This design was run with modified .lib files in place of the original ASAP7 PDK's. Gate delays, capacitances and power were changed (see the excerpt below), so these are not the results of the original ASAP7. The PDK's .lef, .gds and wire RC files are unchanged.

`config.mk`:
```
export PLATFORM = asap7
export DESIGN_NAME = divn_counter
export DESIGN_NICKNAME = d
export VERILOG_FILES = /design/src/rtl/divn_counter.sv
export SDC_FILE = /design/constraint.sdc
export NUM_CORES = 1
export LEC_CHECK = 0
export BC_NLDM_LIB_FILES = /design/modified/asap7sc7p5t_AO_RVT_FF_nldm_211120.lib /design/modified/asap7sc7p5t_INVBUF_RVT_FF_nldm_220122.lib /design/modified/asap7sc7p5t_OA_RVT_FF_nldm_211120.lib /design/modified/asap7sc7p5t_SIMPLE_RVT_FF_nldm_211120.lib /design/modified/asap7sc7p5t_SEQ_RVT_FF_nldm_220123.lib
export BUFFER_PORTS_ARGS = -buffer_cell BUFx4_ASAP7_75t_R
export CAP_MARGIN = 40
export CORE_AREA = 1 1 6.8 7
export CORNER = BC
export DETAILED_ROUTE_END_ITERATION = 8
export DIE_AREA = 0 0 7.8 8
export PLACE_DENSITY = 0.78
export RECOVER_POWER = 25
export SETUP_SLACK_MARGIN = 5.0
export SLEW_MARGIN = 25
export SYNTH_ARGS = -nofsm -noshare
export SYNTH_HDL_FRONTEND = slang
export SYNTH_SLANG_ARGS = --single-unit
```
`constraint.sdc`:
```
# times in ps, capacitances in fF
create_clock -name i_clk -period 450 [get_ports i_clk]
set_clock_uncertainty 5 [all_clocks]
set_input_delay 90 -clock i_clk [delete_from_list [all_inputs] [get_ports i_clk]]
set_output_delay 90 -clock i_clk [all_outputs]
set_load 5 [all_outputs]
```
`src/rtl/divn_counter.sv`:
```
// Purpose: programmable divide-by-N up/down counter with cascadable enables, load/clear, one-shot mode.
// Latency: count/wrap/done/modulus update one clock after inputs are sampled; tc is combinational.
// Backpressure: none; cet/cep gate counting, and tc feeds the next stage's cet.
//
// Ports:
//   i_clk       rising-edge clock
//   i_rst       asynchronous active-low reset
//   i_cet       count enable, also gates o_tc
//   i_cep       count enable only
//   i_up_dn     1 = up, 0 = down
//   i_sclr      synchronous clear (highest priority)
//   i_load      synchronous load of min(i_load_val, modulus-1)
//   i_load_val  load value
//   i_mod_we    modulus write strobe (values below 2 are ignored)
//   i_mod_in    new modulus
//   i_one_shot  hold at terminal instead of wrapping
//   o_count     current count
//   o_tc        terminal count (cet && term)
//   o_wrap      registered one-cycle pulse on a terminal event
//   o_done      one-shot completion flag
//   o_modulus   current modulus register
module divn_counter #(
    parameter int SIZE   = 5,
    parameter int LENGTH = 20
) (
    input  logic            i_clk,
    input  logic            i_rst,
    input  logic            i_cet,
    input  logic            i_cep,
    input  logic            i_up_dn,
    input  logic            i_sclr,
    input  logic            i_load,
    input  logic [SIZE-1:0] i_load_val,
    input  logic            i_mod_we,
    input  logic [SIZE-1:0] i_mod_in,
    input  logic            i_one_shot,
    output logic [SIZE-1:0] o_count,
    output logic            o_tc,
    output logic            o_wrap,
    output logic            o_done,
    output logic [SIZE-1:0] o_modulus
);

    localparam logic [SIZE-1:0] RST_MOD = LENGTH[SIZE-1:0];

    logic [SIZE-1:0] r_count;
    logic [SIZE-1:0] r_modulus;
    logic            r_wrap;
    logic            r_done;

    logic [SIZE-1:0] w_mod_m1;
    logic            w_en;
    logic            w_term;
    logic [SIZE-1:0] w_load_clip;
    logic            w_mod_ok;

    assign w_mod_m1    = r_modulus - 1'b1;
    assign w_en        = i_cet & i_cep;
    // Up uses >= so a count stranded above a reduced modulus still terminates.
    assign w_term      = i_up_dn ? (r_count >= w_mod_m1) : (r_count == '0);
    assign w_load_clip = (i_load_val > w_mod_m1) ? w_mod_m1 : i_load_val;
    assign w_mod_ok    = i_mod_we & (i_mod_in >= SIZE'(2));

    always_ff @(posedge i_clk or negedge i_rst) begin
        if (!i_rst) begin
            r_count <= '0;
            r_wrap  <= 1'b0;
            r_done  <= 1'b0;
        end else if (i_sclr) begin
            r_count <= '0;
            r_wrap  <= 1'b0;
            r_done  <= 1'b0;
        end else if (i_load) begin
            r_count <= w_load_clip;
            r_wrap  <= 1'b0;
            r_done  <= 1'b0;
        end else if (w_en) begin
            if (i_one_shot && r_done) begin
                // Completed one-shot: freeze, no further pulses.
                r_wrap <= 1'b0;
            end else if (!w_term) begin
                r_count <= i_up_dn ? (r_count + 1'b1) : (r_count - 1'b1);
                r_wrap  <= 1'b0;
            end else if (!i_one_shot) begin
                r_count <= i_up_dn ? '0 : w_mod_m1;
                r_wrap  <= 1'b1;
            end else begin
                // First terminal hit in one-shot: hold count, flag done, pulse once.
                r_done <= 1'b1;
                r_wrap <= 1'b1;
            end
        end else begin
            r_wrap <= 1'b0;
        end
    end

    // Modulus register is independent of clear/load; the new value only
    // affects count updates from the following cycle.
    always_ff @(posedge i_clk or negedge i_rst) begin
        if (!i_rst) begin
            r_modulus <= RST_MOD;
        end else if (w_mod_ok) begin
            r_modulus <= i_mod_in;
        end
    end

    assign o_count   = r_count;
    assign o_tc      = i_cet & w_term;
    assign o_wrap    = r_wrap;
    assign o_done    = r_done;
    assign o_modulus = r_modulus;

endmodule

```
`asap7_excerpts/config.mk`:
```
# Excerpt of asap7/config.mk
# A value set with ?= is a default, which the design's own settings replace.
export DONT_USE_CELLS          = *x1p*_ASAP7* *xp*_ASAP7*
export DONT_USE_CELLS          += SDF* ICG*
export MIN_ROUTING_LAYER       ?= M2
export MIN_CLK_ROUTING_LAYER   ?= M4
export MAX_ROUTING_LAYER       ?= M7
```
`asap7_excerpts/tech.lef`:
```
# Excerpt of asap7/lef/asap7_tech_1x_201209.lef
LAYER M2
  TYPE ROUTING ;
  DIRECTION HORIZONTAL ;
  WIDTH 0.018 ;
  PITCH 0.045 0.036 ;
END M2
LAYER M3
  TYPE ROUTING ;
  DIRECTION VERTICAL ;
  PITCH 0.036 ;
  WIDTH 0.018 ;
END M3
LAYER M4
  TYPE ROUTING ;
  DIRECTION HORIZONTAL ;
  PITCH 0.048 ;
  WIDTH 0.024 ;
END M4
LAYER M5
  TYPE ROUTING ;
  DIRECTION VERTICAL ;
  PITCH 0.048 ;
  WIDTH 0.024 ;
END M5
LAYER M6
  TYPE ROUTING ;
  DIRECTION HORIZONTAL ;
  PITCH 0.064 ;
  WIDTH 0.032 ;
END M6
LAYER M7
  TYPE ROUTING ;
  DIRECTION VERTICAL ;
  PITCH 0.064 ;
  WIDTH 0.032 ;
  TYPE ROUTING ;
  DIRECTION VERTICAL ;
END M7
# Excerpt of asap7/lef/asap7sc7p5t_28_R_1x_220121a.lef
SITE asap7sc7p5t
  CLASS CORE ;
  SIZE 0.054 BY 0.270 ;
END asap7sc7p5t
```
`asap7_excerpts/setRC.tcl`:
```
# Excerpt of asap7/setRC.tcl
# kohm/um and fF/um, for estimates until the routed wires are extracted.
set_layer_rc -layer M2 -resistance 4.62311E-02 -capacitance 1.84542E-01
set_layer_rc -layer M3 -resistance 3.63251E-02 -capacitance 1.53955E-01
set_layer_rc -layer M4 -resistance 2.03083E-02 -capacitance 1.89434E-01
set_layer_rc -layer M5 -resistance 1.93005E-02 -capacitance 1.71593E-01
set_layer_rc -layer M6 -resistance 1.18619E-02 -capacitance 1.76146E-01
set_layer_rc -layer M7 -resistance 1.25311E-02 -capacitance 1.47030E-01
set_wire_rc -signal -resistance 3.23151E-02 -capacitance 1.73323E-01
set_wire_rc -clock -resistance 5.13971E-02 -capacitance 1.44549E-01
```
`asap7_excerpts/modified/cells.lib`:
```
/* modified .lib: these are not the original PDK's values */
/* Excerpt of the modified library that the flow read. It holds, for a selection of cell families,
   the type with the most total area after synthesis. Some cells of the worst setup path after
   layout are included. Some of that path's arcs have their delay table, with only the index points
   near the path's slews and loads. Of an arc's conditions, only those that set its delay on the
   path are kept. The other tables are samples, cut to their first index points. All files have the
   units and conditions of the first. Everything else is left out. */
/* /design/modified/asap7sc7p5t_AO_RVT_FF_nldm_211120.lib (modified) */
library (asap7sc7p5t_AO_RVT_FF_nldm_211120) {
  delay_model : table_lookup;
  capacitive_load_unit (1,ff);
  leakage_power_unit : "1pW";
  time_unit : "1ps";
  voltage_unit : "1V";
  nom_voltage : 0.77;
  lu_table_template (delay_template_7x7_x1) {
    variable_1 : input_net_transition;
    variable_2 : total_output_net_capacitance;
  }
  power_lut_template (power_template_7x7_x1) {
    variable_1 : input_transition_time;
    variable_2 : total_output_net_capacitance;
  }
  cell (AO21x1_ASAP7_75t_R) {
    area : 0.08748;
    leakage_power () {
      value : 54.13;
    }
    pin (Y) {
      direction : output;
      function : "(A1 * A2) + (B)";
      internal_power () {
        related_pin : "B";
        when : "(!A1 * !A2)";
        rise_power (power_template_7x7_x1) {
          index_1 ("5, 10, 20");
          index_2 ("0.72, 1.44, 2.88");
          values ( \
            "0.113352, 0.118685, 0.12331", \
            "0.10791, 0.112298, 0.117084", \
            "0.104723, 0.1087, 0.113755" \
          );
        }
      }
    }
    pin (A1) {
      direction : input;
      capacitance : 0.651008;
    }
    pin (A2) {
      direction : input;
      capacitance : 0.665882;
    }
    pin (B) {
      direction : input;
      capacitance : 0.666186;
    }
  }
  cell (AO21x2_ASAP7_75t_R) {
    area : 0.10206;
    pin (Y) {
      direction : output;
      function : "(A1 * A2) + (B)";
      timing () {
        related_pin : "A1";
        timing_sense : positive_unate;
        timing_type : combinational;
        cell_fall (delay_template_7x7_x1) {
          index_1 ("10, 20");
          index_2 ("2.88, 5.76");
          values ( \
            "33.9532, 40.5164", \
            "38.9486, 45.4853" \
          );
        }
      }
    }
    pin (A1) {
      direction : input;
      capacitance : 0.650617;
    }
    pin (A2) {
      direction : input;
      capacitance : 0.667336;
    }
    pin (B) {
      direction : input;
      capacitance : 0.667602;
    }
  }
}
/* /design/modified/asap7sc7p5t_INVBUF_RVT_FF_nldm_220122.lib (modified) */
library (asap7sc7p5t_INVBUF_RVT_FF_nldm_211120) {
  lu_table_template (delay_template_7x7_x1) {
    variable_1 : input_net_transition;
    variable_2 : total_output_net_capacitance;
  }
  cell (BUFx6f_ASAP7_75t_R) {
    area : 0.1458;
    leakage_power () {
      value : 101.763;
    }
    pin (Y) {
      direction : output;
      function : "A";
      timing () {
        related_pin : "A";
        timing_sense : positive_unate;
        timing_type : combinational;
        cell_fall (delay_template_7x7_x1) {
          index_1 ("5, 10, 20");
          index_2 ("2.88, 5.76");
          values ( \
            "12.9449, 14.7552", \
            "14.8353, 16.6324", \
            "18.2491, 20.074" \
          );
        }
      }
    }
    pin (A) {
      direction : input;
      capacitance : 1.43981;
    }
  }
  cell (INVx1_ASAP7_75t_R) {
    area : 0.04374;
    leakage_power () {
      value : 19.2436;
    }
    pin (Y) {
      direction : output;
      function : "!A";
      timing () {
        related_pin : "A";
        timing_sense : negative_unate;
        timing_type : combinational;
        cell_rise (delay_template_7x7_x1) {
          index_1 ("5, 10");
          index_2 ("0.72, 1.44, 2.88");
          values ( \
            "8.85466, 12.2215, 18.8144", \
            "11.3745, 15.0885, 21.6517" \
          );
        }
      }
    }
    pin (A) {
      direction : input;
      capacitance : 0.60167;
    }
  }
}
/* /design/modified/asap7sc7p5t_OA_RVT_FF_nldm_211120.lib (modified) */
library (asap7sc7p5t_OA_RVT_FF_nldm_211120) {
  lu_table_template (delay_template_7x7_x1) {
    variable_1 : input_net_transition;
    variable_2 : total_output_net_capacitance;
  }
  cell (OA21x2_ASAP7_75t_R) {
    area : 0.10206;
    leakage_power () {
      value : 88.7947;
    }
    pin (Y) {
      direction : output;
      function : "(A1 * B) + (A2 * B)";
      timing () {
        related_pin : "B";
        timing_sense : positive_unate;
        timing_type : combinational;
        when : "(A1 * A2)";
        cell_fall (delay_template_7x7_x1) {
          index_1 ("10, 20");
          index_2 ("1.44, 2.88");
          values ( \
            "15.1247, 17.3268", \
            "18.3962, 20.6383" \
          );
        }
      }
    }
    pin (A1) {
      direction : input;
      capacitance : 0.525603;
    }
    pin (A2) {
      direction : input;
      capacitance : 0.551216;
    }
    pin (B) {
      direction : input;
      capacitance : 0.540873;
    }
  }
}
/* /design/modified/asap7sc7p5t_SIMPLE_RVT_FF_nldm_211120.lib (modified) */
library (asap7sc7p5t_SIMPLE_RVT_FF_nldm_250407) {
  lu_table_template (delay_template_7x7) {
    variable_1 : input_net_transition;
    variable_2 : total_output_net_capacitance;
  }
  power_lut_template (power_template_7x7) {
    variable_1 : input_transition_time;
    variable_2 : total_output_net_capacitance;
  }
  cell (AND2x2_ASAP7_75t_R) {
    area : 0.08748;
    cell_leakage_power : 53.0059;
    leakage_power () {
      value : 53.0059;
    }
    pin (Y) {
      direction : output;
      function : "(A * B)";
    }
    pin (A) {
      direction : input;
      capacitance : 0.565527;
    }
    pin (B) {
      direction : input;
      capacitance : 0.577011;
    }
  }
  cell (AND3x4_ASAP7_75t_R) {
    area : 0.20412;
    pin (Y) {
      direction : output;
      function : "(A * B * C)";
      timing () {
        related_pin : "A";
        timing_sense : positive_unate;
        timing_type : combinational;
        cell_fall (delay_template_7x7) {
          index_1 ("40, 80");
          index_2 ("2.88, 5.76");
          values ( \
            "32.7745, 35.8167", \
            "42.1273, 45.4106" \
          );
        }
      }
    }
    pin (A) {
      direction : input;
      capacitance : 1.08526;
    }
    pin (B) {
      direction : input;
      capacitance : 1.04071;
    }
    pin (C) {
      direction : input;
      capacitance : 1.07619;
    }
  }
  cell (FAx1_ASAP7_75t_R) {
    area : 0.20412;
    cell_leakage_power : 71.2607;
    leakage_power () {
      value : 71.2607;
    }
    pin (CON) {
      direction : output;
      function : "(!A * !B) + (!A * !CI) + (!B * !CI)";
    }
    pin (SN) {
      direction : output;
      function : "(A * B * !CI) + (A * !B * CI) + (!A * B * CI) + (!A * !B * !CI)";
    }
    pin (A) {
      direction : input;
      capacitance : 2.10458;
    }
    pin (B) {
      direction : input;
      capacitance : 2.30924;
    }
    pin (CI) {
      direction : input;
      capacitance : 1.70083;
    }
  }
  cell (MAJx2_ASAP7_75t_R) {
    area : 0.13122;
    pin (Y) {
      direction : output;
      function : "(A * B) + (A * C) + (B * C)";
      timing () {
        related_pin : "B";
        timing_sense : positive_unate;
        timing_type : combinational;
        when : "(A * !C)";
        cell_fall (delay_template_7x7) {
          index_1 ("20, 40");
          index_2 ("2.88, 5.76");
          values ( \
            "31.2664, 36.0515", \
            "37.4047, 42.2576" \
          );
        }
      }
    }
    pin (A) {
      direction : input;
      capacitance : 0.679892;
    }
    pin (B) {
      direction : input;
      capacitance : 1.28822;
    }
    pin (C) {
      direction : input;
      capacitance : 1.10937;
    }
  }
  cell (NAND2x1_ASAP7_75t_R) {
    area : 0.08748;
    cell_leakage_power : 56.2276;
    leakage_power () {
      value : 56.2276;
    }
    pin (Y) {
      direction : output;
      function : "(!A) + (!B)";
      timing () {
        related_pin : "A";
        timing_sense : negative_unate;
        timing_type : combinational;
        cell_rise (delay_template_7x7) {
          index_1 ("5, 10");
          index_2 ("0.72, 1.44");
          values ( \
            "13.1058, 16.4897", \
            "15.8758, 19.2799" \
          );
        }
      }
    }
    pin (A) {
      direction : input;
      capacitance : 0.873974;
    }
    pin (B) {
      direction : input;
      capacitance : 0.875246;
    }
  }
  cell (NOR2x1_ASAP7_75t_R) {
    area : 0.08748;
    cell_leakage_power : 20.6428;
    leakage_power () {
      value : 20.6428;
    }
    pin (Y) {
      direction : output;
      function : "(!A * !B)";
      timing () {
        related_pin : "A";
        timing_sense : negative_unate;
        timing_type : combinational;
        cell_rise (delay_template_7x7) {
          index_1 ("5, 10, 20");
          index_2 ("0.72, 1.44");
          values ( \
            "7.48223, 9.5654", \
            "8.8262, 10.9759", \
            "10.5577, 13.1207" \
          );
        }
      }
    }
    pin (A) {
      direction : input;
      capacitance : 1.02407;
    }
    pin (B) {
      direction : input;
      capacitance : 1.03794;
    }
  }
  cell (OR3x1_ASAP7_75t_R) {
    area : 0.08748;
    cell_leakage_power : 48.7805;
    leakage_power () {
      value : 48.7805;
    }
    pin (Y) {
      direction : output;
      function : "(A) + (B) + (C)";
      timing () {
        related_pin : "C";
        timing_sense : positive_unate;
        timing_type : combinational;
        cell_fall (delay_template_7x7) {
          index_1 ("5, 10, 20");
          index_2 ("0.72, 1.44, 2.88");
          values ( \
            "25.87, 29.2329, 34.8126", \
            "27.0286, 30.3902, 35.9684", \
            "29.2591, 32.6052, 38.1861" \
          );
        }
      }
    }
    pin (A) {
      direction : input;
      capacitance : 0.555641;
    }
    pin (B) {
      direction : input;
      capacitance : 0.521209;
    }
    pin (C) {
      direction : input;
      capacitance : 0.549328;
    }
  }
  cell (TIEHIx1_ASAP7_75t_R) {
    area : 0.04374;
    cell_leakage_power : 0.56215;
    leakage_power () {
      value : 0.56215;
    }
    pin (H) {
      direction : output;
      function : "1";
    }
  }
  cell (XNOR2x2_ASAP7_75t_R) {
    area : 0.16038;
    cell_leakage_power : 71.0079;
    leakage_power () {
      value : 71.0079;
    }
    pin (Y) {
      direction : output;
      function : "(A * B) + (!A * !B)";
      timing () {
        related_pin : "A";
        timing_sense : non_unate;
        timing_type : combinational;
        cell_rise (delay_template_7x7) {
          index_1 ("5, 10, 20");
          index_2 ("1.44, 2.88");
          values ( \
            "21.15, 23.4628", \
            "22.3285, 24.6468", \
            "24.3912, 26.7065" \
          );
        }
      }
      internal_power () {
        related_pin : "B";
        rise_power (power_template_7x7) {
          index_1 ("5, 10");
          index_2 ("1.44, 2.88");
          values ( \
            "1.26845, 1.28847", \
            "1.25633, 1.27515" \
          );
        }
      }
    }
    pin (A) {
      direction : input;
      capacitance : 0.952371;
    }
    pin (B) {
      direction : input;
      capacitance : 0.892619;
    }
  }
}
/* /design/modified/asap7sc7p5t_SEQ_RVT_FF_nldm_220123.lib (modified) */
library (asap7sc7p5t_SEQ_RVT_FF_nldm_220123) {
  lu_table_template (delay_template_7x7) {
    variable_1 : input_net_transition;
    variable_2 : total_output_net_capacitance;
  }
  power_lut_template (passive_power_template_7x1) {
    variable_1 : input_transition_time;
  }
  cell (DFFASRHQNx1_ASAP7_75t_R) {
    area : 0.37908;
    leakage_power () {
      value : 110.589;
    }
    pin (QN) {
      direction : output;
      function : "IQN";
      timing () {
        related_pin : "CLK";
        timing_sense : non_unate;
        timing_type : rising_edge;
        cell_fall (delay_template_7x7) {
          index_1 ("10, 20, 40");
          index_2 ("2.88, 5.76");
          values ( \
            "69.0611, 82.8326", \
            "73.0717, 86.8439", \
            "78.9885, 92.7718" \
          );
        }
      }
    }
    pin (CLK) {
      direction : input;
      capacitance : 0.407553;
      internal_power () {
        when : "(!D * !RESETN * !SETN * !QN)";
        rise_power (passive_power_template_7x1) {
          index_1 ("5, 10, 20");
          values ( \
            "0.324465, 0.31977, 0.315223" \
          );
        }
      }
    }
    pin (D) {
      direction : input;
      capacitance : 0.504977;
    }
    pin (RESETN) {
      direction : input;
      capacitance : 0.650356;
    }
    pin (SETN) {
      direction : input;
      capacitance : 0.943213;
    }
    ff (IQN,IQNN) {
      clear : "!SETN";
      clocked_on : "CLK";
      next_state : "!D";
      preset : "!RESETN";
    }
  }
}
```
# results with the modified .lib
# == The excerpt's cells in the synthesized netlist ==
# synth_cells_by_type
cell_type,n,total_area_um2
DFFASRHQNx1,12,4.549
AO21x1,17,1.487
XNOR2x2,8,1.283
OA21x2,10,1.021
AND2x2,9,0.787
INVx1,18,0.787
NAND2x1,9,0.787
FAx1,2,0.408
OR3x1,4,0.350
MAJx2,2,0.262
NOR2x1,3,0.262
BUFx6f,1,0.146
TIEHIx1,1,0.044
other types (20),44,4.870
all cells,140,17.044

# == Cell delays on the worst setup path of the routed design ==
# Extracted parasitics: loads include the wires, and delays are computed at the effective capacitance, not at the whole load.
# layout_launch
kind,register to output
launch_clk_at_ps,34.0
# layout_path_arcs
cell_type,pins,edge_in_out,wire_delay_in_ps,input_slew_ps,output_load_fF,cell_delay_ps,out_arrival_ps
DFFASRHQNx1,CLK->QN,rise->fall,0.0,17.2,5.12,82.5,116.6
AND3x4,A->Y,fall->fall,0.4,56.1,2.92,36.5,153.5
OR3x1,C->Y,fall->fall,0.2,11.7,0.85,27.9,181.7
OA21x2,B->Y,fall->fall,0.1,13.2,0.88,15.3,197.1
AO32x1,A2->Y,fall->fall,0.1,8.2,1.46,37.3,234.5
MAJx2,B->Y,fall->fall,0.2,20.2,3.91,32.8,267.4
AO21x2,A1->Y,fall->fall,0.5,18.8,2.88,38.2,306.2
AND2x2,A->Y,fall->fall,0.3,19.0,1.48,23.2,329.7
BUFx6f,A->Y,fall->fall,0.1,8.9,5.16,15.6,345.4
# layout_capture
arrival_time_ps,346.0
t_required_ps,355.0
path_slack_ps,9.0

# results with the modified .lib
==> flow_metrics.env <==
export IMPL_num_vias=1529
export IMPL_leakage_nw=7.19
export IMPL_yosysMostFrequentCell="INVx1"
export IMPL_ioPinCount=32
export IMPL_start_util_pct=52.5
export IMPL_num_nets_final=216
export IMPL_die_w_um=7.80
export IMPL_synth_top_area_share_pct=26.7
export IMPL_synth_top_area_cell="DFFASRHQNx1"
export IMPL_synthToLayoutAreaGrowth_pct=35.8
export IMPL_synthTopCellsByArea="DFFASRHQNx1 27%, AO21x1 8.7%, XNOR2x2 7.5%, OA21x2 6.0%, AND2x2 4.6%"
export IMPL_portBuffers=31
export IMPL_clock_latency_ps=35
export IMPL_tightest_slew_ps=90.0
export IMPL_grt_overflow=0
export IMPL_fp_dieArea_um2=62.4
export IMPL_arrival_ps=346
export IMPL_reg2reg_depth=8
export IMPL_pre_cts_ws_ps=41.1
export IMPL_crit_fanout=6
export IMPL_maxCapViolCount=0
export IMPL_first_global_vias=1410
export IMPL_min_period_over_period_pct=98.0
export IMPL_hpwl_um=302
export IMPL_r2r_start="o_modulus[1]"
export IMPL_setup_viol=0
export IMPL_routedWlPerCell_um=1.68
export IMPL_cts_tree="done"
export IMPL_dr_pass1_iters=2
export IMPL_syn_inst=140
export IMPL_start_kind="flop"
export IMPL_syn_avg_cell_area_um2=0.122
export IMPL_rsz0062_at_grt="false"
export IMPL_cts_sinks=12
export IMPL_synthFlopType="DFFASRHQNx1"
export IMPL_hold_class="input pin to asynchronous set/reset pin"
export IMPL_hold_viol=0
export IMPL_rows=21
export IMPL_syn_area_um2=17.0
export IMPL_cp_required_ps=355
export IMPL_gr_usage_all_layers_pct=7.78
export IMPL_clk_pin_slew_ps=19
export IMPL_drc=0
export IMPL_fin_util_pct=71.3
export IMPL_endpoint_kind="primary output"
export IMPL_routabilityCongestion=0.550
export IMPL_drv_slew=0
export IMPL_drtIter0Drc=38
export IMPL_async_flop_share_pct=100
export IMPL_total_power_mw=0.209
export IMPL_synth_seq_cells=12
export IMPL_drt_total_wl_um=396
export IMPL_yosysSeqAreaShare_pct=26.7
export IMPL_yosys_warnings=1
export IMPL_core_um2=32.5
export IMPL_routed_via_density=6.48
export IMPL_grt_max_degree=14
export IMPL_power_density_nw_per_um2=9030
export IMPL_synth_distinct_cells=33
export IMPL_ir_drop_uv=5030
export IMPL_reg2reg_to="o_count[0]"
export IMPL_fmax_mhz=2270
export IMPL_final_layout_size_suffix_gt1_share_pct=46.9
export IMPL_rrSetupSlack_ps=63
export IMPL_setup_ws_ps=9.05
export IMPL_setup_tns_ps=0
export IMPL_grt_pass1_wl_um=618
export IMPL_cts_root_buf="BUFx2"
export IMPL_clk_path_buf_depth=2
export IMPL_insertedDiodeCount=0
export IMPL_antenna_left=0
export IMPL_crit_type="flop to primary output"
export IMPL_cts_buffers=3
export IMPL_finalCriticalPeriod_ps=441
export IMPL_die_h_um=8
export IMPL_timing_slew_headroom_pct=71.9
export IMPL_synthTopCellsByCount="18 x INVx1, 17 x AO21x1, 12 x DFFASRHQNx1"
export IMPL_h_tree_depth=1
export IMPL_status="complete, no violations"
==> layout by cell type, fill, tap and decap left out, types with 2 or more instances in the layout <==
cell type,n
AND4x1,2
BUFx6f,3
OA21x2,10
OAI21x1,3
OR3x1,4
NOR2x1,3
OR4x1,2
AOI21x1,4
AND2x2,9
OA211x2,3
AO22x1,2
BUFx3,9
DFFASRHQNx1,12
TIEHIx1,12
INVx2,5
AO21x1,16
AO32x1,3
BUFx4,29
FAx1,2
AND3x1,6
AO32x2,2
AO221x1,3
XNOR2x2,8
MAJx2,2
BUFx2,4
NAND2x1,9
INVx1,18
==> logic make-up after synthesis <==
| family | synth area share, % |
|---|---|
| AO/OA/AOI/OAI | 32.5 |
| AND/OR/NAND/NOR | 21.0 |
| buffers and inverters | 8.13 |
| flip-flops | 26.7 |
| XOR/XNOR | 7.53 |
| adder cells (fa/ha/maj) | 3.93 |
| other | 0.257 |
==> per-stage QoR <==
step                hold slack [ps]  cells  cell area (um2)
detailed placement             69.1    221             21.6
floorplan                      48.1    151             17.5
finish                         41.7    236             23.2
global placement               68.6    221             21.6
global route                   41.8    236             23.2
CTS                            39.8    229             22.4
==> state kept, by name (all words and copies together) (netlist names) <==
| register | flops |
|---|---|
| o_count | 5 |
| o_done | 1 |
| o_modulus | 5 |
| o_wrap | 1 |
==> layer usage <==
metal | global-route usage, % | vias to the layer above | routed length (um)
M7 | 0 | - | 0
M4 | 3.32 | 18 | 41
M5 | 3.05 | 0 | 16
M1 | - | 584 | -
M2 | 15.1 | 833 | 128
M6 | 0 | 0 | 0
M3 | 16.5 | 94 | 209
==> worst max-delay path by stage <==
stage | cells past startpoint | startpoint | end | slack (ps)
floorplan | 6 | o_count[2] | o_tc | 54
global placement | 8 | o_modulus[0] | o_tc | 44
detailed placement | 8 | o_modulus[0] | o_tc | 41
CTS | 8 | o_modulus[1] | o_tc | 7
global route | 8 | o_modulus[1] | o_tc | 3
finish | 8 | o_modulus[1] | o_tc | 9
==> repair_timing <==
item | 4_1_cts | 5_1_grt
resized for setup | 0 | 4
endpoints found under the setup margin | 1 | 1
setup buffers | 4 | 7
pin swaps | 0 | 5
hold buffers | 0 | 0
==> layout make-up <==
| class | instances | area, um2 |
|---|---|---|
| fill | 178 | 9.30 |
| clock buffer | 4 | 0.335 |
| tap | 42 | 1.22 |
| tie | 12 | 0.525 |
| inverter | 23 | 1.08 |
| sequential | 12 | 4.55 |
| timing repair buffer | 42 | 4.26 |
| multi-input combinational | 101 | 11.2 |
==> critical path, stage by stage, from the launching register on <==
cell,delay (ps)
DFFASRHQNx1,83
AND3x4,37
OR3x1,28
OA21x2,15
AO32x1,37
MAJx2,33
AO21x2,38
AND2x2,23
BUFx6f,16
==> report_power, final <==
part	leakage [nW]	internal (mW)	total [mW]	switching, mW
Clock	0.0890	0.0114	0.0250	0.0136
Combinational	6.33	0.0677	0.137	0.0688
Sequential	0.771	0.0375	0.0475	0.0100
Power figures use the tool's default switching activity.
